The PDK used here is ASAP7 with modified .lib files: the timing, capacitance and power values were changed, while the .lef, .gds and wire RC files are unchanged. All results below are for the modified .lib, and differ from what the original PDK gives.

[config.mk]
export PLATFORM = asap7
export DESIGN_NAME = mcpu_ctrl
export DESIGN_NICKNAME = d
export VERILOG_FILES = /design/src/rtl/mcpu_pkg.sv /design/src/rtl/alu_op_decode.sv /design/src/rtl/mcpu_ctrl.sv
export SDC_FILE = /design/constraint.sdc
export NUM_CORES = 1
export LEC_CHECK = 0
export BUFFER_PORTS_ARGS = -buffer_cell BUFx2_ASAP7_75t_R
export CAP_MARGIN = 20
export CORE_ASPECT_RATIO = 1.5
export CORE_MARGIN = 1
export CORE_UTILIZATION = 49
export CORNER = TC
export DETAILED_ROUTE_END_ITERATION = 8
export PLACE_DENSITY = 0.89
export SETUP_SLACK_MARGIN = 50.0
export SLEW_MARGIN = 20
export SYNTH_ARGS = -nofsm -noshare
export SYNTH_HDL_FRONTEND = slang
export SYNTH_SLANG_ARGS = --single-unit
export TC_NLDM_LIB_FILES = /design/modified/asap7sc7p5t_AO_RVT_TT_nldm_211120.lib /design/modified/asap7sc7p5t_INVBUF_RVT_TT_nldm_220122.lib /design/modified/asap7sc7p5t_OA_RVT_TT_nldm_211120.lib /design/modified/asap7sc7p5t_SIMPLE_RVT_TT_nldm_211120.lib /design/modified/asap7sc7p5t_SEQ_RVT_TT_nldm_220123.lib
export TNS_END_PERCENT = 30
[constraint.sdc]
# times in ps, capacitances in fF
create_clock -name clk -period 449 [get_ports clk]
set_input_delay 89.8 -clock clk [delete_from_list [all_inputs] [get_ports clk]]
set_output_delay 89.8 -clock clk [all_outputs]
set_load 2 [all_outputs]
[src/rtl/mcpu_pkg.sv]
// rtl/mcpu_pkg.sv - shared encodings for the MCPU multi-cycle control unit
package mcpu_pkg;

   typedef enum logic [3:0] {
      S_IF       = 4'd0,
      S_ID       = 4'd1,
      S_MEM_ADDR = 4'd2,
      S_MEM_RD   = 4'd3,
      S_WB_LW    = 4'd4,
      S_MEM_WR   = 4'd5,
      S_EX_R     = 4'd6,
      S_WB_R     = 4'd7,
      S_EX_BEQ   = 4'd8,
      S_EX_J     = 4'd9,
      S_EX_I     = 4'd10,
      S_WB_I     = 4'd11
   } state_t;

   localparam logic [5:0] OP_RTYPE = 6'b000000;
   localparam logic [5:0] OP_LW    = 6'b100011;
   localparam logic [5:0] OP_SW    = 6'b101011;
   localparam logic [5:0] OP_BEQ   = 6'b000100;
   localparam logic [5:0] OP_J     = 6'b000010;
   localparam logic [5:0] OP_ADDI  = 6'b001000;

   localparam logic [5:0] FN_AND = 6'h24;
   localparam logic [5:0] FN_OR  = 6'h25;
   localparam logic [5:0] FN_ADD = 6'h20;
   localparam logic [5:0] FN_XOR = 6'h26;
   localparam logic [5:0] FN_NOR = 6'h27;
   localparam logic [5:0] FN_SRL = 6'h02;
   localparam logic [5:0] FN_SUB = 6'h22;
   localparam logic [5:0] FN_SLT = 6'h2A;

   // Ordering matches the ALU result mux inputs
   localparam logic [2:0] ALU_AND = 3'b000;
   localparam logic [2:0] ALU_OR  = 3'b001;
   localparam logic [2:0] ALU_ADD = 3'b010;
   localparam logic [2:0] ALU_XOR = 3'b011;
   localparam logic [2:0] ALU_NOR = 3'b100;
   localparam logic [2:0] ALU_SRL = 3'b101;
   localparam logic [2:0] ALU_SUB = 3'b110;
   localparam logic [2:0] ALU_SLT = 3'b111;

   localparam logic [1:0] SRCB_B       = 2'b00;
   localparam logic [1:0] SRCB_FOUR    = 2'b01;
   localparam logic [1:0] SRCB_IMM     = 2'b10;
   localparam logic [1:0] SRCB_IMM_SH2 = 2'b11;

   localparam logic [1:0] PCS_ALU    = 2'b00;
   localparam logic [1:0] PCS_ALUOUT = 2'b01;
   localparam logic [1:0] PCS_JUMP   = 2'b10;

endpackage

[src/rtl/alu_op_decode.sv]
// rtl/alu_op_decode.sv - R-type funct field to ALU_operation decode
module alu_op_decode
   import mcpu_pkg::*;
(
   input  logic [5:0] funct,
   output logic [2:0] alu_op
);

   // Unlisted functs fall back to ADD so the write-back stays harmless
   always_comb begin
      alu_op = ALU_ADD;
      case (funct)
         FN_AND:  alu_op = ALU_AND;
         FN_OR:   alu_op = ALU_OR;
         FN_ADD:  alu_op = ALU_ADD;
         FN_XOR:  alu_op = ALU_XOR;
         FN_NOR:  alu_op = ALU_NOR;
         FN_SRL:  alu_op = ALU_SRL;
         FN_SUB:  alu_op = ALU_SUB;
         FN_SLT:  alu_op = ALU_SLT;
         default: alu_op = ALU_ADD;
      endcase
   end

endmodule

[src/rtl/mcpu_ctrl.sv]
// rtl/mcpu_ctrl.sv - multi-cycle MIPS-subset control FSM for the MCPU datapath
module mcpu_ctrl
   import mcpu_pkg::*;
(
   input  logic        clk,
   input  logic        rst,
   input  logic [31:0] Inst_in,
   input  logic        zero,
   input  logic        MIO_ready,
   output logic        CPU_MIO,
   output logic        MemRead,
   output logic        MemWrite,
   output logic        IorD,
   output logic        IRWrite,
   output logic        RegDst,
   output logic        RegWrite,
   output logic        MemtoReg,
   output logic        ALUSrcA,
   output logic [1:0]  ALUSrcB,
   output logic [1:0]  PCSource,
   output logic        PCWrite,
   output logic        PCWriteCond,
   output logic        Branch,
   output logic [2:0]  ALU_operation,
   output logic [3:0]  state_out
);

   state_t     state;
   state_t     state_nxt;
   logic [5:0] opcode;
   logic [2:0] funct_op;

   assign opcode    = Inst_in[31:26];
   assign state_out = state;

   // zero is consumed by the datapath's PCWriteCond gate, not by the FSM
   logic unused_inputs;
   assign unused_inputs = &{1'b0, Inst_in[25:6], zero};

   alu_op_decode u_alu_op_decode (
      .funct  (Inst_in[5:0]),
      .alu_op (funct_op)
   );

   always_ff @(posedge clk) begin
      if (rst)
         state <= S_IF;
      else
         state <= state_nxt;
   end

   always_comb begin
      state_nxt     = S_IF;
      CPU_MIO       = 1'b0;
      MemRead       = 1'b0;
      MemWrite      = 1'b0;
      IorD          = 1'b0;
      IRWrite       = 1'b0;
      RegDst        = 1'b0;
      RegWrite      = 1'b0;
      MemtoReg      = 1'b0;
      ALUSrcA       = 1'b0;
      ALUSrcB       = SRCB_B;
      PCSource      = PCS_ALU;
      PCWrite       = 1'b0;
      PCWriteCond   = 1'b0;
      Branch        = 1'b0;
      ALU_operation = ALU_ADD;

      // Reset masks every strobe so a half-finished instruction cannot write
      if (!rst) begin
         case (state)
            S_IF: begin
               CPU_MIO   = 1'b1;
               MemRead   = 1'b1;
               ALUSrcB   = SRCB_FOUR;
               IRWrite   = MIO_ready;
               PCWrite   = MIO_ready;
               state_nxt = MIO_ready ? S_ID : S_IF;
            end
            S_ID: begin
               ALUSrcB = SRCB_IMM_SH2;
               case (opcode)
                  OP_LW, OP_SW: state_nxt = S_MEM_ADDR;
                  OP_RTYPE:     state_nxt = S_EX_R;
                  OP_BEQ:       state_nxt = S_EX_BEQ;
                  OP_J:         state_nxt = S_EX_J;
                  OP_ADDI:      state_nxt = S_EX_I;
                  default:      state_nxt = S_IF;
               endcase
            end
            S_MEM_ADDR: begin
               ALUSrcA   = 1'b1;
               ALUSrcB   = SRCB_IMM;
               state_nxt = (opcode == OP_LW) ? S_MEM_RD : S_MEM_WR;
            end
            S_MEM_RD: begin
               CPU_MIO   = 1'b1;
               MemRead   = 1'b1;
               IorD      = 1'b1;
               state_nxt = MIO_ready ? S_WB_LW : S_MEM_RD;
            end
            S_WB_LW: begin
               RegWrite = 1'b1;
               MemtoReg = 1'b1;
            end
            S_MEM_WR: begin
               CPU_MIO   = 1'b1;
               MemWrite  = 1'b1;
               IorD      = 1'b1;
               state_nxt = MIO_ready ? S_IF : S_MEM_WR;
            end
            S_EX_R: begin
               ALUSrcA       = 1'b1;
               ALU_operation = funct_op;
               state_nxt     = S_WB_R;
            end
            S_WB_R: begin
               RegDst   = 1'b1;
               RegWrite = 1'b1;
            end
            S_EX_BEQ: begin
               ALUSrcA       = 1'b1;
               ALU_operation = ALU_SUB;
               PCWriteCond   = 1'b1;
               PCSource      = PCS_ALUOUT;
               Branch        = 1'b1;
            end
            S_EX_J: begin
               PCWrite  = 1'b1;
               PCSource = PCS_JUMP;
            end
            S_EX_I: begin
               ALUSrcA   = 1'b1;
               ALUSrcB   = SRCB_IMM;
               state_nxt = S_WB_I;
            end
            S_WB_I: begin
               RegWrite = 1'b1;
            end
            default: state_nxt = S_IF;
         endcase
      end
   end

endmodule

[asap7_excerpts/config.mk]
# Excerpt of asap7/config.mk
# A value set with ?= is a default, which the design's own settings replace.
export DONT_USE_CELLS          = *x1p*_ASAP7* *xp*_ASAP7*
export DONT_USE_CELLS          += SDF* ICG*
export PLACE_DENSITY ?= 0.60
export MIN_ROUTING_LAYER       ?= M2
export MIN_CLK_ROUTING_LAYER   ?= M4
export MAX_ROUTING_LAYER       ?= M7
[asap7_excerpts/tech.lef]
# Excerpt of asap7/lef/asap7_tech_1x_201209.lef
LAYER M1
  TYPE ROUTING ;
  DIRECTION VERTICAL ;
  PITCH 0.036 ;
  WIDTH 0.018 ;
END M1
LAYER M2
  TYPE ROUTING ;
  DIRECTION HORIZONTAL ;
  WIDTH 0.018 ;
  PITCH 0.045 0.036 ;
END M2
LAYER M3
  TYPE ROUTING ;
  DIRECTION VERTICAL ;
  PITCH 0.036 ;
  WIDTH 0.018 ;
END M3
LAYER M4
  TYPE ROUTING ;
  DIRECTION HORIZONTAL ;
  PITCH 0.048 ;
  WIDTH 0.024 ;
END M4
LAYER M5
  TYPE ROUTING ;
  DIRECTION VERTICAL ;
  PITCH 0.048 ;
  WIDTH 0.024 ;
END M5
LAYER M6
  TYPE ROUTING ;
  DIRECTION HORIZONTAL ;
  PITCH 0.064 ;
  WIDTH 0.032 ;
END M6
LAYER M7
  TYPE ROUTING ;
  DIRECTION VERTICAL ;
  PITCH 0.064 ;
  WIDTH 0.032 ;
  TYPE ROUTING ;
  DIRECTION VERTICAL ;
END M7
# Excerpt of asap7/lef/asap7sc7p5t_28_R_1x_220121a.lef
SITE asap7sc7p5t
  CLASS CORE ;
  SIZE 0.054 BY 0.270 ;
END asap7sc7p5t
[asap7_excerpts/setRC.tcl]
# Excerpt of asap7/setRC.tcl
# Resistance in kohm and capacitance in fF, per um of wire. Final timing uses extracted values instead.
set_layer_rc -layer M2 -resistance 4.62311E-02 -capacitance 1.84542E-01
set_layer_rc -layer M3 -resistance 3.63251E-02 -capacitance 1.53955E-01
set_layer_rc -layer M4 -resistance 2.03083E-02 -capacitance 1.89434E-01
set_layer_rc -layer M5 -resistance 1.93005E-02 -capacitance 1.71593E-01
set_layer_rc -layer M6 -resistance 1.18619E-02 -capacitance 1.76146E-01
set_layer_rc -layer M7 -resistance 1.25311E-02 -capacitance 1.47030E-01
set_wire_rc -signal -resistance 3.23151E-02 -capacitance 1.73323E-01
set_wire_rc -clock -resistance 5.13971E-02 -capacitance 1.44549E-01
[asap7_excerpts/modified/cells.lib]
/* modified .lib (not the original values) */
/* Excerpt of the modified library that the flow read. Cells: for some kinds of gate, the type with
   the most instances after synthesis (run 1). It also covers part of the worst setup path after
   layout (run 1). Delay tables are given for some arcs of that path, cut to the rows and columns
   near its slews and loads. Of an arc's conditions, only those that set its delay on the path are
   kept. The other tables are samples, cut to their first index points. Units and nominal
   conditions, the same in each file, are given once. Other cells, attributes and tables are
   omitted. */
/* /design/modified/asap7sc7p5t_AO_RVT_TT_nldm_211120.lib (modified) */
library (asap7sc7p5t_AO_RVT_TT_nldm_211120) {
  delay_model : table_lookup;
  capacitive_load_unit (1,ff);
  leakage_power_unit : "1pW";
  time_unit : "1ps";
  voltage_unit : "1V";
  nom_voltage : 0.7;
  lu_table_template (delay_template_7x7_x1) {
    variable_1 : input_net_transition;
    variable_2 : total_output_net_capacitance;
  }
  cell (AO21x1_ASAP7_75t_R) {
    area : 0.08748;
    leakage_power () {
      value : 52.1732;
    }
    pin (Y) {
      direction : output;
      function : "(A1 * A2) + (B)";
    }
    pin (A1) {
      direction : input;
      capacitance : 0.617188;
    }
    pin (A2) {
      direction : input;
      capacitance : 0.632722;
    }
    pin (B) {
      direction : input;
      capacitance : 0.633518;
    }
  }
  cell (AO32x1_ASAP7_75t_R) {
    area : 0.11664;
    pin (Y) {
      direction : output;
      function : "(A1 * A2 * A3) + (B1 * B2)";
      timing () {
        related_pin : "B2";
        timing_sense : positive_unate;
        timing_type : combinational;
        when : "(A1 * A2 * !A3 * B1)";
        cell_fall (delay_template_7x7_x1) {
          index_1 ("10, 20");
          index_2 ("0.72, 1.44, 2.88");
          values ( \
            "26.2006, 29.1932, 34.1912", \
            "28.9039, 31.9064, 36.9057" \
          );
        }
      }
    }
    pin (A1) {
      direction : input;
      capacitance : 0.557663;
    }
    pin (A2) {
      direction : input;
      capacitance : 0.462728;
    }
    pin (A3) {
      direction : input;
      capacitance : 0.516513;
    }
    pin (B1) {
      direction : input;
      capacitance : 0.491787;
    }
    pin (B2) {
      direction : input;
      capacitance : 0.445258;
    }
  }
}
/* /design/modified/asap7sc7p5t_INVBUF_RVT_TT_nldm_220122.lib (modified) */
library (asap7sc7p5t_INVBUF_RVT_TT_nldm_211120) {
  lu_table_template (delay_template_7x7_x1) {
    variable_1 : input_net_transition;
    variable_2 : total_output_net_capacitance;
  }
  power_lut_template (power_template_7x7_x1) {
    variable_1 : input_transition_time;
    variable_2 : total_output_net_capacitance;
  }
  cell (BUFx2_ASAP7_75t_R) {
    area : 0.0729;
    pin (Y) {
      direction : output;
      function : "A";
      timing () {
        related_pin : "A";
        timing_sense : positive_unate;
        timing_type : combinational;
        cell_fall (delay_template_7x7_x1) {
          index_1 ("10, 20");
          index_2 ("1.44, 2.88");
          values ( \
            "18.1389, 20.9022", \
            "21.4509, 24.1372" \
          );
        }
      }
    }
    pin (A) {
      direction : input;
      capacitance : 0.550307;
    }
  }
  cell (BUFx6f_ASAP7_75t_R) {
    area : 0.1458;
    leakage_power () {
      value : 237.378;
    }
    pin (Y) {
      direction : output;
      function : "A";
      internal_power () {
        related_pin : "A";
        rise_power (power_template_7x7_x1) {
          index_1 ("5, 10");
          index_2 ("2.88, 5.76");
          values ( \
            "0.706014, 0.737995", \
            "0.69148, 0.721164" \
          );
        }
      }
    }
    pin (A) {
      direction : input;
      capacitance : 1.23896;
    }
  }
  cell (INVx1_ASAP7_75t_R) {
    area : 0.04374;
    leakage_power () {
      value : 29.6721;
    }
    pin (Y) {
      direction : output;
      function : "!A";
      timing () {
        related_pin : "A";
        timing_sense : negative_unate;
        timing_type : combinational;
        cell_rise (delay_template_7x7_x1) {
          index_1 ("5, 10");
          index_2 ("0.72, 1.44");
          values ( \
            "5.11129, 7.28253", \
            "6.43753, 8.59577" \
          );
        }
      }
    }
    pin (A) {
      direction : input;
      capacitance : 0.458747;
    }
  }
}
/* /design/modified/asap7sc7p5t_OA_RVT_TT_nldm_211120.lib (modified) */
library (asap7sc7p5t_OA_RVT_TT_nldm_211120) {
  lu_table_template (delay_template_7x7_x1) {
    variable_1 : input_net_transition;
    variable_2 : total_output_net_capacitance;
  }
  cell (OA211x2_ASAP7_75t_R) {
    area : 0.11664;
    leakage_power () {
      value : 63.3784;
    }
    pin (Y) {
      direction : output;
      function : "(A1 * B * C) + (A2 * B * C)";
      timing () {
        related_pin : "A1";
        timing_sense : positive_unate;
        timing_type : combinational;
        cell_rise (delay_template_7x7_x1) {
          index_1 ("5, 10");
          index_2 ("1.44, 2.88, 5.76");
          values ( \
            "13.5456, 15.7013, 19.3005", \
            "14.2711, 16.4295, 20.0244" \
          );
        }
      }
    }
    pin (A1) {
      direction : input;
      capacitance : 0.37095;
    }
    pin (A2) {
      direction : input;
      capacitance : 0.39285;
    }
    pin (B) {
      direction : input;
      capacitance : 0.299297;
    }
    pin (C) {
      direction : input;
      capacitance : 0.307385;
    }
  }
}
/* /design/modified/asap7sc7p5t_SIMPLE_RVT_TT_nldm_211120.lib (modified) */
library (asap7sc7p5t_SIMPLE_RVT_TT_nldm_211120) {
  lu_table_template (delay_template_7x7_x1) {
    variable_1 : input_net_transition;
    variable_2 : total_output_net_capacitance;
  }
  power_lut_template (power_template_7x7_x1) {
    variable_1 : input_transition_time;
    variable_2 : total_output_net_capacitance;
  }
  cell (AND2x2_ASAP7_75t_R) {
    area : 0.08748;
    pin (Y) {
      direction : output;
      function : "(A * B)";
      timing () {
        related_pin : "B";
        timing_sense : positive_unate;
        timing_type : combinational;
        cell_fall (delay_template_7x7_x1) {
          index_1 ("80, 160, 320");
          index_2 ("2.88, 5.76, 11.52");
          values ( \
            "30.7709, 34.7461, 41.7598", \
            "40.1253, 44.3926, 51.5863", \
            "53.1815, 57.8945, 65.4485" \
          );
        }
      }
    }
    pin (A) {
      direction : input;
      capacitance : 0.463993;
    }
    pin (B) {
      direction : input;
      capacitance : 0.505269;
    }
  }
  cell (AND3x1_ASAP7_75t_R) {
    area : 0.08748;
    leakage_power () {
      value : 62.4712;
    }
    pin (Y) {
      direction : output;
      function : "(A * B * C)";
      internal_power () {
        related_pin : "C";
        rise_power (power_template_7x7_x1) {
          index_1 ("5, 10");
          index_2 ("0.72, 1.44, 2.88");
          values ( \
            "0.108649, 0.113389, 0.118483", \
            "0.105076, 0.109599, 0.114723" \
          );
        }
      }
    }
    pin (A) {
      direction : input;
      capacitance : 0.566165;
    }
    pin (B) {
      direction : input;
      capacitance : 0.530894;
    }
    pin (C) {
      direction : input;
      capacitance : 0.530198;
    }
  }
  cell (NAND2x1_ASAP7_75t_R) {
    area : 0.08748;
    leakage_power () {
      value : 62.0401;
    }
    pin (Y) {
      direction : output;
      function : "(!A) + (!B)";
      timing () {
        related_pin : "A";
        timing_sense : negative_unate;
        timing_type : combinational;
        cell_rise (delay_template_7x7_x1) {
          index_1 ("5, 10, 20");
          index_2 ("0.72, 1.44");
          values ( \
            "9.96202, 12.8076", \
            "11.6088, 14.5478", \
            "15.1207, 18.0043" \
          );
        }
      }
    }
    pin (A) {
      direction : input;
      capacitance : 0.772343;
    }
    pin (B) {
      direction : input;
      capacitance : 0.772458;
    }
  }
  cell (NOR2x1_ASAP7_75t_R) {
    area : 0.08748;
    leakage_power () {
      value : 42.6727;
    }
    pin (Y) {
      direction : output;
      function : "(!A * !B)";
      timing () {
        related_pin : "A";
        timing_sense : negative_unate;
        timing_type : combinational;
        cell_rise (delay_template_7x7_x1) {
          index_1 ("5, 10");
          index_2 ("0.72, 1.44");
          values ( \
            "8.54645, 11.13", \
            "9.93105, 12.535" \
          );
        }
      }
    }
    pin (A) {
      direction : input;
      capacitance : 1.1015;
    }
    pin (B) {
      direction : input;
      capacitance : 1.1189;
    }
  }
  cell (OR3x1_ASAP7_75t_R) {
    area : 0.08748;
    leakage_power () {
      value : 40.5025;
    }
    pin (Y) {
      direction : output;
      function : "(A) + (B) + (C)";
    }
    pin (A) {
      direction : input;
      capacitance : 0.473207;
    }
    pin (B) {
      direction : input;
      capacitance : 0.44245;
    }
    pin (C) {
      direction : input;
      capacitance : 0.442678;
    }
  }
  cell (OR5x1_ASAP7_75t_R) {
    area : 0.11664;
    pin (Y) {
      direction : output;
      function : "(A) + (B) + (C) + (D) + (E)";
      timing () {
        related_pin : "E";
        timing_sense : positive_unate;
        timing_type : combinational;
        cell_fall (delay_template_7x7_x1) {
          index_1 ("10, 20");
          index_2 ("0.72, 1.44");
          values ( \
            "35.3629, 38.7988", \
            "36.7952, 40.2351" \
          );
        }
      }
    }
    pin (A) {
      direction : input;
      capacitance : 0.413329;
    }
    pin (B) {
      direction : input;
      capacitance : 0.375734;
    }
    pin (C) {
      direction : input;
      capacitance : 0.374405;
    }
    pin (D) {
      direction : input;
      capacitance : 0.374909;
    }
    pin (E) {
      direction : input;
      capacitance : 0.404755;
    }
  }
  cell (XOR2x2_ASAP7_75t_R) {
    area : 0.16038;
    leakage_power () {
      value : 100.504;
    }
    pin (Y) {
      direction : output;
      function : "(A * !B) + (!A * B)";
      timing () {
        related_pin : "A";
        timing_sense : positive_unate;
        timing_type : combinational;
        when : "!B";
        cell_rise (delay_template_7x7_x1) {
          index_1 ("5, 10, 20");
          index_2 ("1.44, 2.88, 5.76");
          values ( \
            "16.1261, 18.861, 23.5482", \
            "16.9706, 19.7037, 24.3908", \
            "18.5365, 21.2568, 25.9276" \
          );
        }
      }
    }
    pin (A) {
      direction : input;
      capacitance : 0.745878;
    }
    pin (B) {
      direction : input;
      capacitance : 0.787345;
    }
  }
}
/* /design/modified/asap7sc7p5t_SEQ_RVT_TT_nldm_220123.lib (modified) */
library (asap7sc7p5t_SEQ_RVT_TT_nldm_220123) {
  lu_table_template (delay_template_7x7) {
    variable_1 : input_net_transition;
    variable_2 : total_output_net_capacitance;
  }
  power_lut_template (passive_power_template_7x1) {
    variable_1 : input_transition_time;
  }
  cell (DFFHQNx1_ASAP7_75t_R) {
    area : 0.2916;
    leakage_power () {
      value : 85.0027;
    }
    pin (QN) {
      direction : output;
      function : "IQN";
      timing () {
        related_pin : "CLK";
        timing_sense : non_unate;
        timing_type : rising_edge;
        cell_fall (delay_template_7x7) {
          index_1 ("5, 10, 20");
          index_2 ("11.52, 23.04");
          values ( \
            "74.5223, 105.426", \
            "75.9264, 106.844", \
            "78.5844, 109.497" \
          );
        }
      }
    }
    pin (CLK) {
      direction : input;
      capacitance : 0.370294;
      internal_power () {
        when : "(!D * !QN)";
        fall_power (passive_power_template_7x1) {
          index_1 ("5, 10");
          values ( \
            "0.77468, 0.770047" \
          );
        }
      }
    }
    pin (D) {
      direction : input;
      capacitance : 0.435881;
    }
    ff (IQN,IQNN) {
      clocked_on : "CLK";
      next_state : "!D";
    }
  }
}
The following results are with the modified .lib, not the original.
# Word-level counts from Yosys, hierarchy flattened
# Index checks and enable logic that the tools add are counted.
[totals]
reg_bits = 4
in_bits = 36
output_inout_bits = 23
elab_cells = 68
[classes]
n_eq_ne = 23
muxes = 35
reduce_logical = 9
[ops]
columns = ["op", "count"]
rows = [
  ["$eq A6 B6 Y1 const B", 8],
  ["$pmux W4 S7", 1],
  ["$mux W1", 22],
  ["$pmux W3 S7", 1],
  ["$pmux W4 S5", 1],
  ["$eq A4 B3 Y1 const B", 4],
  ["$eq A4 B4 Y1 const B", 4],
  ["$eq A6 B2 Y1 const B", 2],
  ["$mux W3", 4],
  ["$eq A4 B2 Y1 const B", 2],
  ["$reduce_or A2 Y1", 4],
  ["$eq A6 B3 Y1 const B", 1],
  ["$eq A6 B4 Y1 const B", 1],
  ["$logic_not A6 Y1", 1],
  ["$pmux W2 S3", 1],
  ["$pmux W3 S2", 1],
  ["$reduce_or A3 Y1", 2],
  ["$eq A4 B1 Y1 const B", 1],
  ["$logic_not A4 Y1", 1],
  ["$mux W2", 2],
  ["$pmux W2 S2", 1],
  ["$reduce_or A4 Y1", 1],
  ["$pmux W1 S2", 1],
]

# Logic depth before layout (Yosys ltp)
# Gate-level depths: netlist (run 1).
[logic_depth]
depth_word = 4
depth_mapped = 7
depth_no_buf = 4

# Modules after synthesis
# A second synthesis (run 1) with hierarchy kept.
[hier_totals]
hier_cells = 117
area_unflattened_um2 = 11.795
[modules_own_cells]
columns = ["module", "n_inst", "cells_per_inst", "area_per_inst_um2", "seq_area_each_um2"]
rows = [
  ["mcpu_ctrl", 1, 95, 9.871, 1.166],
  ["alu_op_decode", 1, 22, 1.925, 0.000],
]

# Worst setup path before layout (run 1)
# No wires, ideal clock.
[synth_path]
kind = "input -> output"
startpoint = "input port Inst_in[1]"
endpoint = "output port ALU_operation[1]"
arrival_time_ps = 191.5
required_time_ps = 359.2
setup_slack_ps = 167.7
cell_stages = 5
n_path_buf = 1
cell_sequence = "INVx1 -> OR4x1 -> OA21x2 -> OR5x1 -> BUFx3"
[synth_via]
elab_chain_cells = 4
elab_cells_between_ends = 10
cone_classes = "7 x eq/ne; 3 x mux"
[synth_rtl]
columns = ["element", "line_no", "text"]
rows = [
  ["start, declared", "mcpu_ctrl.sv:7", "input logic [31:0] Inst_in,"],
  ["$eq A6 B6 Y1 / $eq A6 B2 Y1 (equally long branches)", "alu_op_decode.sv:12", "case (funct)"],
  ["$pmux W3 S7 *", "alu_op_decode.sv:12", ""],
  ["$pmux W3 S2 *", "mcpu_ctrl.sv:72", "case (state)"],
  ["$mux W3 *", "mcpu_ctrl.sv:71", "if (!rst) begin"],
  ["end, declared", "mcpu_ctrl.sv:24", "output logic [2:0] ALU_operation,"],
]
# Mark *: on every way between the ends. The rest lies on a longest branch, timed or not.

# Final worst setup path (run 1)
[layout_path]
startpoint = "register state[2] (netlist: state_out[2])"
endpoint = "output port ALU_operation[1]"
[layout_via]
elab_chain_cells = 3
elab_cells_between_ends = 4
cone_classes = "2 x eq/ne; 2 x mux"
[layout_rtl]
columns = ["element", "line_no", "text"]
rows = [
  ["start, declared", "mcpu_ctrl.sv:28", "state_t state;"],
  ["start signal, assigned", "mcpu_ctrl.sv:49", "state <= state_nxt;"],
  ["$eq A4 B4 Y1 / $eq A4 B3 Y1 (equally long branches)", "mcpu_ctrl.sv:72", ""],
  ["$pmux W3 S2 *", "mcpu_ctrl.sv:72", ""],
  ["$mux W3 *", "mcpu_ctrl.sv:71", ""],
]
# Marked as above.

# Cells and area after synthesis (run 1), for the excerpt's cell types
[synth_cell_usage]
columns = ["lib_cell", "count", "area_um2"]
rows = [
  ["AND3x1", 16, 1.400],
  ["INVx1", 12, 0.525],
  ["AND2x2", 11, 0.962],
  ["BUFx6f", 7, 1.021],
  ["OA211x2", 7, 0.816],
  ["AO21x1", 7, 0.612],
  ["BUFx2", 7, 0.510],
  ["AO32x1", 5, 0.583],
  ["NOR2x1", 5, 0.437],
  ["DFFHQNx1", 4, 1.166],
  ["XOR2x2", 3, 0.481],
  ["NAND2x1", 3, 0.262],
  ["OR3x1", 3, 0.262],
  ["OR5x1", 2, 0.233],
  ["types not in the excerpt (17)", 31, 3.514],
  ["all cells", 123, 12.787],
]

# Worst setup path after layout (run 1), arc by arc
# Loads are pin plus wire capacitance. Wire resistance can move a delay away from a plain table lookup.
[layout_launch]
kind = "register -> output"
launch_clock_arrival_ps = 29.8
[layout_path_arcs]
columns = ["lib_cell", "arc", "edge_in_out", "input_wire_delay_ps", "in_slew_ps", "output_load_fF", "cell_delay_ps"]
rows = [
  ["DFFHQNx1", "CLK -> QN", "rise -> fall", 0.0, 7.5, 13.02, 77.6],
  ["AND2x2", "B -> Y", "fall -> fall", 3.0, 86.3, 3.84, 32.7],
  ["AO32x1", "B2 -> Y", "fall -> fall", 0.3, 14.7, 0.71, 27.4],
  ["OR5x1", "E -> Y", "fall -> fall", 0.1, 10.1, 0.84, 35.9],
  ["BUFx2", "A -> Y", "fall -> fall", 0.1, 12.8, 2.25, 20.5],
]
[layout_path_end]
arrival_time_ps = 227.7
required_time_ps = 359.2
setup_slack_ps = 131.5

The following results are with the modified .lib, not the original.
==> impl_metrics.json, run 1 <==
{
  "status": "complete, no violations",
  "worstMarginPinSlew_ps": 105,
  "postCtsSetupRepairBufs": 0,
  "crit_chain": "AND2x2 > AO32x1 > OR5x1 > BUFx2",
  "rsz0062_at_grt": "no",
  "start_util_pct": 52.5,
  "ys_warn_count": 1,
  "finalCritPeriodShare_pct": 70.7,
  "drtPass1Iterations": 3,
  "m4_length_um": 25,
  "ys_seq_area_share_pct": 9.12,
  "worstPathRequired_ps": 359,
  "clock-sinks": 4,
  "clk_path_buf_depth": 2,
  "root_buffer": "BUFx2",
  "drt_iter0_drc": 36,
  "ir_drop_mv": 1.47,
  "startpoint_type": "register",
  "ys_types": 31,
  "maxSlewHeadroom_pct": 67.3,
  "hp-class": "reg2reg",
  "clock_skew_ps": 1.11,
  "grt_max_degree": 17,
  "synthCells": 123,
  "hp-start": "state_out[3]",
  "max_freq_mhz": 3150,
  "cp_max_fo": 16,
  "p_leak_uw": 0.00774,
  "synth_area_um2": 12.8,
  "grt_pass1_vias": 1204,
  "routedLengthm2_um": 78,
  "dr_wl_m3_um": 172,
  "end_kind": "primary output",
  "cp.arrival_ps": 228,
  "finalHoldViolations": 0,
  "die_w_um": 6.17,
  "vias": 1187,
  "r2r_start": "state_out[2]",
  "drive_gt1_share_pct": 53.7,
  "fillers": 151,
  "finalCriticalPeriod_ps": 317,
  "cts_buffers": 3,
  "power_density_mw_per_mm2": 3200,
  "drc": 0,
  "synth-seq-cells": 4,
  "finalSetupViolations": 0,
  "io_buffers": 37,
  "antenna_cells": 0,
  "cap_violations": 0,
  "timing.setup.tns_ps": 0,
  "grt_pass1_wl_um": 486,
  "htree_levels": 1,
  "ant_nets": 0,
  "ios": 59,
  "clock_latency_ps": 30,
  "post_drt_via_cell_ratio": 6.21,
  "dieArea_um2": 50.9,
  "worstSetupStartpoint": "state_out[2]",
  "postCtsHoldBufs": 0,
  "path_class": "reg2out",
  "avgSynthCellArea_um2": 0.104,
  "dpl.hpwl_um": 247,
  "place.gp.congestion": 0.549,
  "grtUsageTotal_pct": 7.49,
  "core_um2": 24.4,
  "max_stage_delay_ps": 78,
  "rows": 22,
  "slowest_stage": "DFFHQNx1",
  "largest_reg_flops": 4,
  "nNetsFinal": 185,
  "drv_slew": 0,
  "ctsResizeCount": 0,
  "fin_hold_ws_ps": 82.5,
  "syn_nets": 159,
  "routed_wl_um": 293,
  "grt-ovfl-total": 0,
  "syn_to_final_growth_pct": 19.5,
  "wl_per_cell_um": 1.53,
  "clkTransAtPathRegs_ps": 8,
  "die_h_um": 8.26,
  "cts_tree": "done"
}
[area by class of cell]
type                            instances  area (um2)  share of cell area (%)
Clock buffer                            3       0.219                    1.43
Inverter                               16       0.773                    5.06
Multi-Input combinational cell         87        9.14                    59.8
Sequential cell                         4        1.17                    7.63
Tap cell                               44        1.28                    8.40
Timing Repair Buffer                   37        2.70                    17.7
[placed cells by master (no fill, tap or decap), types with 4 or more instances in the layout]
master,instances
NOR2x1,5
DFFHQNx1,4
AO32x1,5
OA21x2,4
OA211x2,7
AND2x2,11
AO21x1,7
AND4x1,4
BUFx2,40
AND3x1,16
INVx1,12
[worst paths after layout]
check | cells after the start | slack (ps) | end
max | 4 | 132 | ALU_operation[1]
min | 2 | 83 | state_out[0]
max reg2reg | 4 | 262 | state_out[1]
min reg2reg | 2 | 83 | state_out[0]
[cells by family after synthesis]
logic type             Yosys count  synth area share, %
buffers and inverters           32                 19.4
AND/OR/NAND/NOR                 54                 40.9
flip-flops                       4                 9.12
AO/OA/AOI/OAI                   29                 25.5
XOR/XNOR                         4                 5.02
[Yosys cell counts (all sizes together)]
cell,instances,area share (%)
AO21,7,4.8
AND4,6,5.0
NOR2,5,3.4
AND3,17,13
INV,16,6.0
NAND2,3,2.1
AO22,1,1.0
BUF,16,13
OR3,3,2.1
OR5,2,1.8
AO32,5,4.6
DFFHQN,4,9.1
AND2,13,9.8
AO33,1,1.1
OR4,2,1.6
OA211,7,6.4
OA31,1,1.7
NAND3,1,1.3
XNOR2,1,1.3
OA21,4,3.2
AOI21,1,0.91
OR2,2,1.4
OAI21,2,1.8
XOR2,3,3.8
[stage by stage]
step | instance area (um2) | util (%) | cells | setup WS, ps | total power (uW)
6_report | 15.3 | 62.7 | 191 | 132 | 48.8
5_1_grt | 15.3 | 62.7 | 191 | 124 | 50.1
4_1_cts | 15.3 | 62.7 | 191 | 132 | 48.9
3_5_place_dp | 15.1 | 61.8 | 188 | 138 | 35.9
3_3_place_gp | 15.1 | 61.8 | 188 | 141 | 35.4
2_1_floorplan | 12.8 | - | 123 | 168 | 30.3
[power breakdown]
group / switching (uW) / internal, uW
clock network: 3.68 / 9.45
registers: 0.764 / 14.8
logic: 8.41 / 11.7
total: 12.9 / 36.0
[metal layers]
metal  vias up  global-route usage [%]  part of all wire (%)
M7           -                       0                     0
M3          72                    17.9                    59
M1         479                       -                     -
M2         608                    12.1                    27
M6           0                       0                     0
M5           0                    3.49                   5.8
M4          28                    2.11                   8.5
[worst max-delay path, delay by kind of cell (launching register included)]
family / cells / cell delay, ps
buffers and inverters: 1 / 21
DFF: 1 / 78
and+or+nand+nor: 2 / 69
AOI/OAI and AO/OA: 1 / 27
Power figures use the tool's default switching activity.
==> run 2: changes to the inputs <==
Settings changed: CORE_UTILIZATION 49 to 41, PLACE_DENSITY 0.89 to 0.8.
Clock period 449 ps to 270 ps, I/O delays scaled along.
The following results are with the modified .lib, not the original.
==> run 2 against run 1 <==
Against the previous run:
- total power up 78%
- die area up 14%
- clock power up 64%
- routed wire length up 11%
- register-to-register slack worse by 170 ps
- design area up 16%
- largest power group unchanged
- highest routed layer unchanged
==> impl_metrics.json, run 2 (synthesized netlist as in run 1, its figures left out) <==
{
  "status": "complete, no violations",
  "cap_violations": 0,
  "hp-class": "in2reg",
  "die_w_um": 6.56,
  "max_stage_delay_ps": 60,
  "clk_path_buf_depth": 2,
  "grt_max_degree": 12,
  "drc": 0,
  "ir_drop_mv": 2.27,
  "p_leak_uw": 0.0107,
  "ant_nets": 0,
  "htree_levels": 1,
  "post_drt_via_cell_ratio": 6.05,
  "vias": 1301,
  "antenna_cells": 0,
  "syn_to_final_growth_pct": 38.5,
  "grtUsageTotal_pct": 6.97,
  "grt_pass1_vias": 1258,
  "dpl.hpwl_um": 251,
  "maxSlewHeadroom_pct": 89.0,
  "core_um2": 30.3,
  "routed_wl_um": 326,
  "finalHoldViolations": 0,
  "die_h_um": 8.84,
  "cp.arrival_ps": 189,
  "grt_pass1_wl_um": 515,
  "fin_hold_ws_ps": 60.9,
  "finalCritPeriodShare_pct": 90.1,
  "rsz0062_at_grt": "yes",
  "worstMarginPinSlew_ps": 35.1,
  "path_class": "reg2out",
  "finish.instance_area_um2": 17.7,
  "nNetsFinal": 203,
  "cts_tree": "done",
  "place.gp.congestion": 0.489,
  "finalSetupViolations": 0,
  "final_common_cell": "BUFx2",
  "ios": 59,
  "rows": 25,
  "dieArea_um2": 58.0,
  "drive_gt1_share_pct": 61.8,
  "max_freq_mhz": 4110,
  "cts_buffers": 3,
  "cp_max_fo": 6,
  "grt-ovfl-total": 0,
  "drtPass1Iterations": 2,
  "clock_skew_ps": 0.961,
  "startpoint_type": "register",
  "dpl_cell_area_um2": 15.6,
  "drv_slew": 0,
  "end_kind": "primary output",
  "final_cell_mix": "36 x BUFx2, 17 x BUFx3, 15 x AND3x1, 12 x INVx1, 9 x AND2x2",
  "finalCriticalPeriod_ps": 243,
  "power_density_mw_per_mm2": 4920,
  "wl_per_cell_um": 1.52,
  "crit_chain": "AND2x4 > AO32x1 > OR5x1 > BUFx3",
  "clock-sinks": 4,
  "clock_latency_ps": 30,
  "largest_reg_flops": 4,
  "timing.setup.tns_ps": 0,
  "clkTransAtPathRegs_ps": 7,
  "slowest_stage": "DFFHQNx2",
  "root_buffer": "BUFx2",
  "start_util_pct": 42.3,
  "io_buffers": 37,
  "worstPathRequired_ps": 216,
  "drt_iter0_drc": 22
}
run 2: metrics by stage:
step / cells / utilization, % / setup WS [ps] / power [uW]
final: 215 / 58.6 / 26.8 / 87.1
after global routing: 215 / 58.6 / 22.4 / 89.7
after CTS: 211 / 57.2 / 27.9 / 86.2
after detailed placement: 198 / 51.5 / 31.7 / 60.2
after global placement: 198 / 51.5 / 33.1 / 59.6
after floorplan: 123 / - / 59.7 / 50.5
run 2: power breakdown:
group | internal [uW] | switching, uW
logic | 24.3 | 15.6
registers | 24.8 | 0.779
clock network | 15.7 | 5.80
run 2: final timing paths:
kind	startpoint	to	depth (start not counted)	slack [ps]
min reg2reg	state_out[3]	state_out[0]	3	83
min	Inst_in[30]	state_out[3]	4	61
max	state_out[2]	ALU_operation[1]	4	27
max reg2reg	state_out[2]	state_out[2]	6	89
run 2: layout make-up:
type                    instances  area, um2
flip-flops and latches          4       1.21
inverters                      16      0.773
well taps                      50       1.46
clock buffers                   3      0.219
repair buffers                 55       4.62
multi-input cells              87       9.43
fillers                       155       12.5
run 2: repair_timing:
item / CTS / global route
endpoints found under the setup margin: 18 / 16
hold buffers: 0 / 0
hold endpoints to repair: 0 / 0
gates cloned: 0 / 1
pin swaps: 6 / 1
setup buffers: 10 / 3
resized for setup: 17 / 2
run 2: worst max-delay path: cells and delay by family (launching register included):
kind / cells / cell delay, ps
flops: 1 / 60
compound gates: 1 / 25
buf+inv: 1 / 19
simple gates: 2 / 56
run 2: metal layers:
metal | vias to the layer above | track usage, % | routed length (um)
M1 | 515 | - | -
M2 | 682 | 11.5 | 98
M3 | 83 | 16.7 | 182
M4 | 21 | 1.85 | 32
M5 | 0 | 3.05 | 12
M6 | 0 | 0 | 0
M7 | - | 0 | 0
==> run 3: changes to the inputs <==
Settings changed: BUFFER_PORTS_ARGS -buffer_cell BUFx2_ASAP7_75t_R to default, CORE_ASPECT_RATIO 1.5 to default, CORE_UTILIZATION 41 to 54, DONT_BUFFER_PORTS from default to 1, PLACE_DENSITY 0.8 to 0.76.
The following results are with the modified .lib, not the original.
==> run 3 against run 2 <==
Against the previous run:
- combinational power decreased by 37%
- highest routed layer unchanged
- setup slack improved by 9.8 ps
- sequential power about the same
- global-route usage increased by 0.23 points
- critical path type unchanged
- largest power group is now sequential cells
==> impl_metrics.json, run 3 (synthesized netlist as in run 1, its figures left out) <==
{
  "clkTransAtPathRegs_ps": 7,
  "final_cell_mix": "15 x AND3x1, 12 x INVx1, 10 x AND2x2, 9 x BUFx3",
  "max_freq_mhz": 4290,
  "drtPass1Iterations": 2,
  "post-route-util_pct": 61.6,
  "die_w_um": 6.87,
  "ir_drop_mv": 2.43,
  "grt_pass1_wl_um": 458,
  "crit_chain": "BUFx3 > OR3x1 > OR5x1",
  "finalSetupViolations": 0,
  "postCtsHoldBufs": 0,
  "root_buffer": "BUFx2",
  "drc": 0,
  "grt-ovfl-total": 0,
  "cp.arrival_ps": 179,
  "grt_max_degree": 14,
  "slowest_stage": "DFFHQNx2",
  "ios": 59,
  "start_util_pct": 58.0,
  "largest_reg_flops": 4,
  "finalHoldViolations": 0,
  "status": "complete, no violations",
  "m4_length_um": 43,
  "antenna_cells": 0,
  "clock_latency_ps": 30,
  "power_density_mw_per_mm2": 5310,
  "hp-class": "in2reg",
  "rows": 17,
  "worstMarginPinSlew_ps": 54.5,
  "grt_pass1_vias": 1046,
  "routedLengthm2_um": 85,
  "startpoint_type": "register",
  "path_class": "reg2out",
  "dpl.hpwl_um": 212,
  "die_h_um": 6.87,
  "end_kind": "primary output",
  "io_buffers": 0,
  "ant_nets": 0,
  "htree_levels": 1,
  "wl_per_cell_um": 1.75,
  "drv_slew": 0,
  "drt_iter0_drc": 27,
  "cp_top_family": "flip-flops",
  "finalCritPeriodShare_pct": 86.4,
  "place.gp.congestion": 0.489,
  "final_common_cell": "AND3x1",
  "crit_buf_inv": 1,
  "cp_max_fo": 8,
  "clock-sinks": 4,
  "cts_buffers": 3,
  "core_um2": 22.1,
  "worstPathRequired_ps": 216,
  "dieArea_um2": 47.1,
  "finalCriticalPeriod_ps": 233,
  "vias": 1082,
  "ff2ff_setup_slack_ps": 92,
  "grtUsageTotal_pct": 7.20,
  "maxSlewHeadroom_pct": 83.0,
  "syn_to_final_growth_pct": 6.27,
  "max_stage_delay_ps": 63,
  "routed_wl_um": 272,
  "dr_wl_m3_um": 125,
  "clock_skew_ps": 0.957,
  "timing.setup.tns_ps": 0,
  "nNetsFinal": 159,
  "p_leak_uw": 0.00728,
  "cap_violations": 0,
  "rsz0062_at_grt": "yes",
  "clk_path_buf_depth": 2,
  "drive_gt1_share_pct": 46.3,
  "cts_tree": "done",
  "post_drt_via_cell_ratio": 6.98,
  "fin_hold_ws_ps": 42.6
}
-- run 3: path summary, 6_finish.rpt --
kind	start	to	cells past startpoint
worst max register to register	state_out[2]	state_out[2]	5
worst min register to register	state_out[3]	state_out[0]	3
worst min-delay path	Inst_in[30]	state_out[3]	3
worst max-delay path	state_out[2]	ALU_operation[1]	3
-- run 3: worst reg2reg max path: stages (launching register included) --
cell	delay (ps)
DFFHQNx2	60
BUFx3	28
NAND3x1	9
OR5x1	35
AO32x1	26
OA211x2	16
-- run 3: stage by stage --
step	cell area, um2	instances	power, uW	worst slack, ps
4_1_cts	13.4	154	72.1	38.1
5_1_grt	13.6	155	74.0	32.8
2_1_floorplan	12.8	123	50.5	59.7
3_5_place_dp	12.3	144	48.6	49.7
3_3_place_gp	12.3	144	48.3	50.4
6_report	13.6	155	72.2	36.7
-- run 3: final cells by class --
cell class | count | area, um2
well taps | 34 | 0.991
flip-flops and latches | 4 | 1.20
multi-input cells | 87 | 9.32
fillers | 143 | 8.47
clock buffers | 3 | 0.219
repair buffers | 11 | 1.08
inverters | 16 | 0.787
-- run 3: where the power goes --
group          leakage (uW)  internal, uW  switching (uW)  total (uW)
combinational       0.00680          15.6            9.75        25.3
clock              0.000119          15.7            5.65        21.3
sequential         0.000366          24.8           0.696        25.5
-- run 3: what timing repair did --
action,in CTS,in global routing
setup buffers,7,1
endpoints found under the hold margin,0,0
resized for setup,5,2
setup endpoints to repair,9,9
pin swaps,3,0
gates cloned,0,0
-- run 3: per-layer routing --
metal / part of all wire (%) / vias to the layer above / global-route usage [%]
M7: 0 / - / 0
M6: 0 / 0 / 0
M5: 6.3 / 0 / 3.42
M4: 16 / 25 / 3.43
M3: 46 / 95 / 14.1
M2: 31 / 535 / 14.2
M1: - / 427 / -
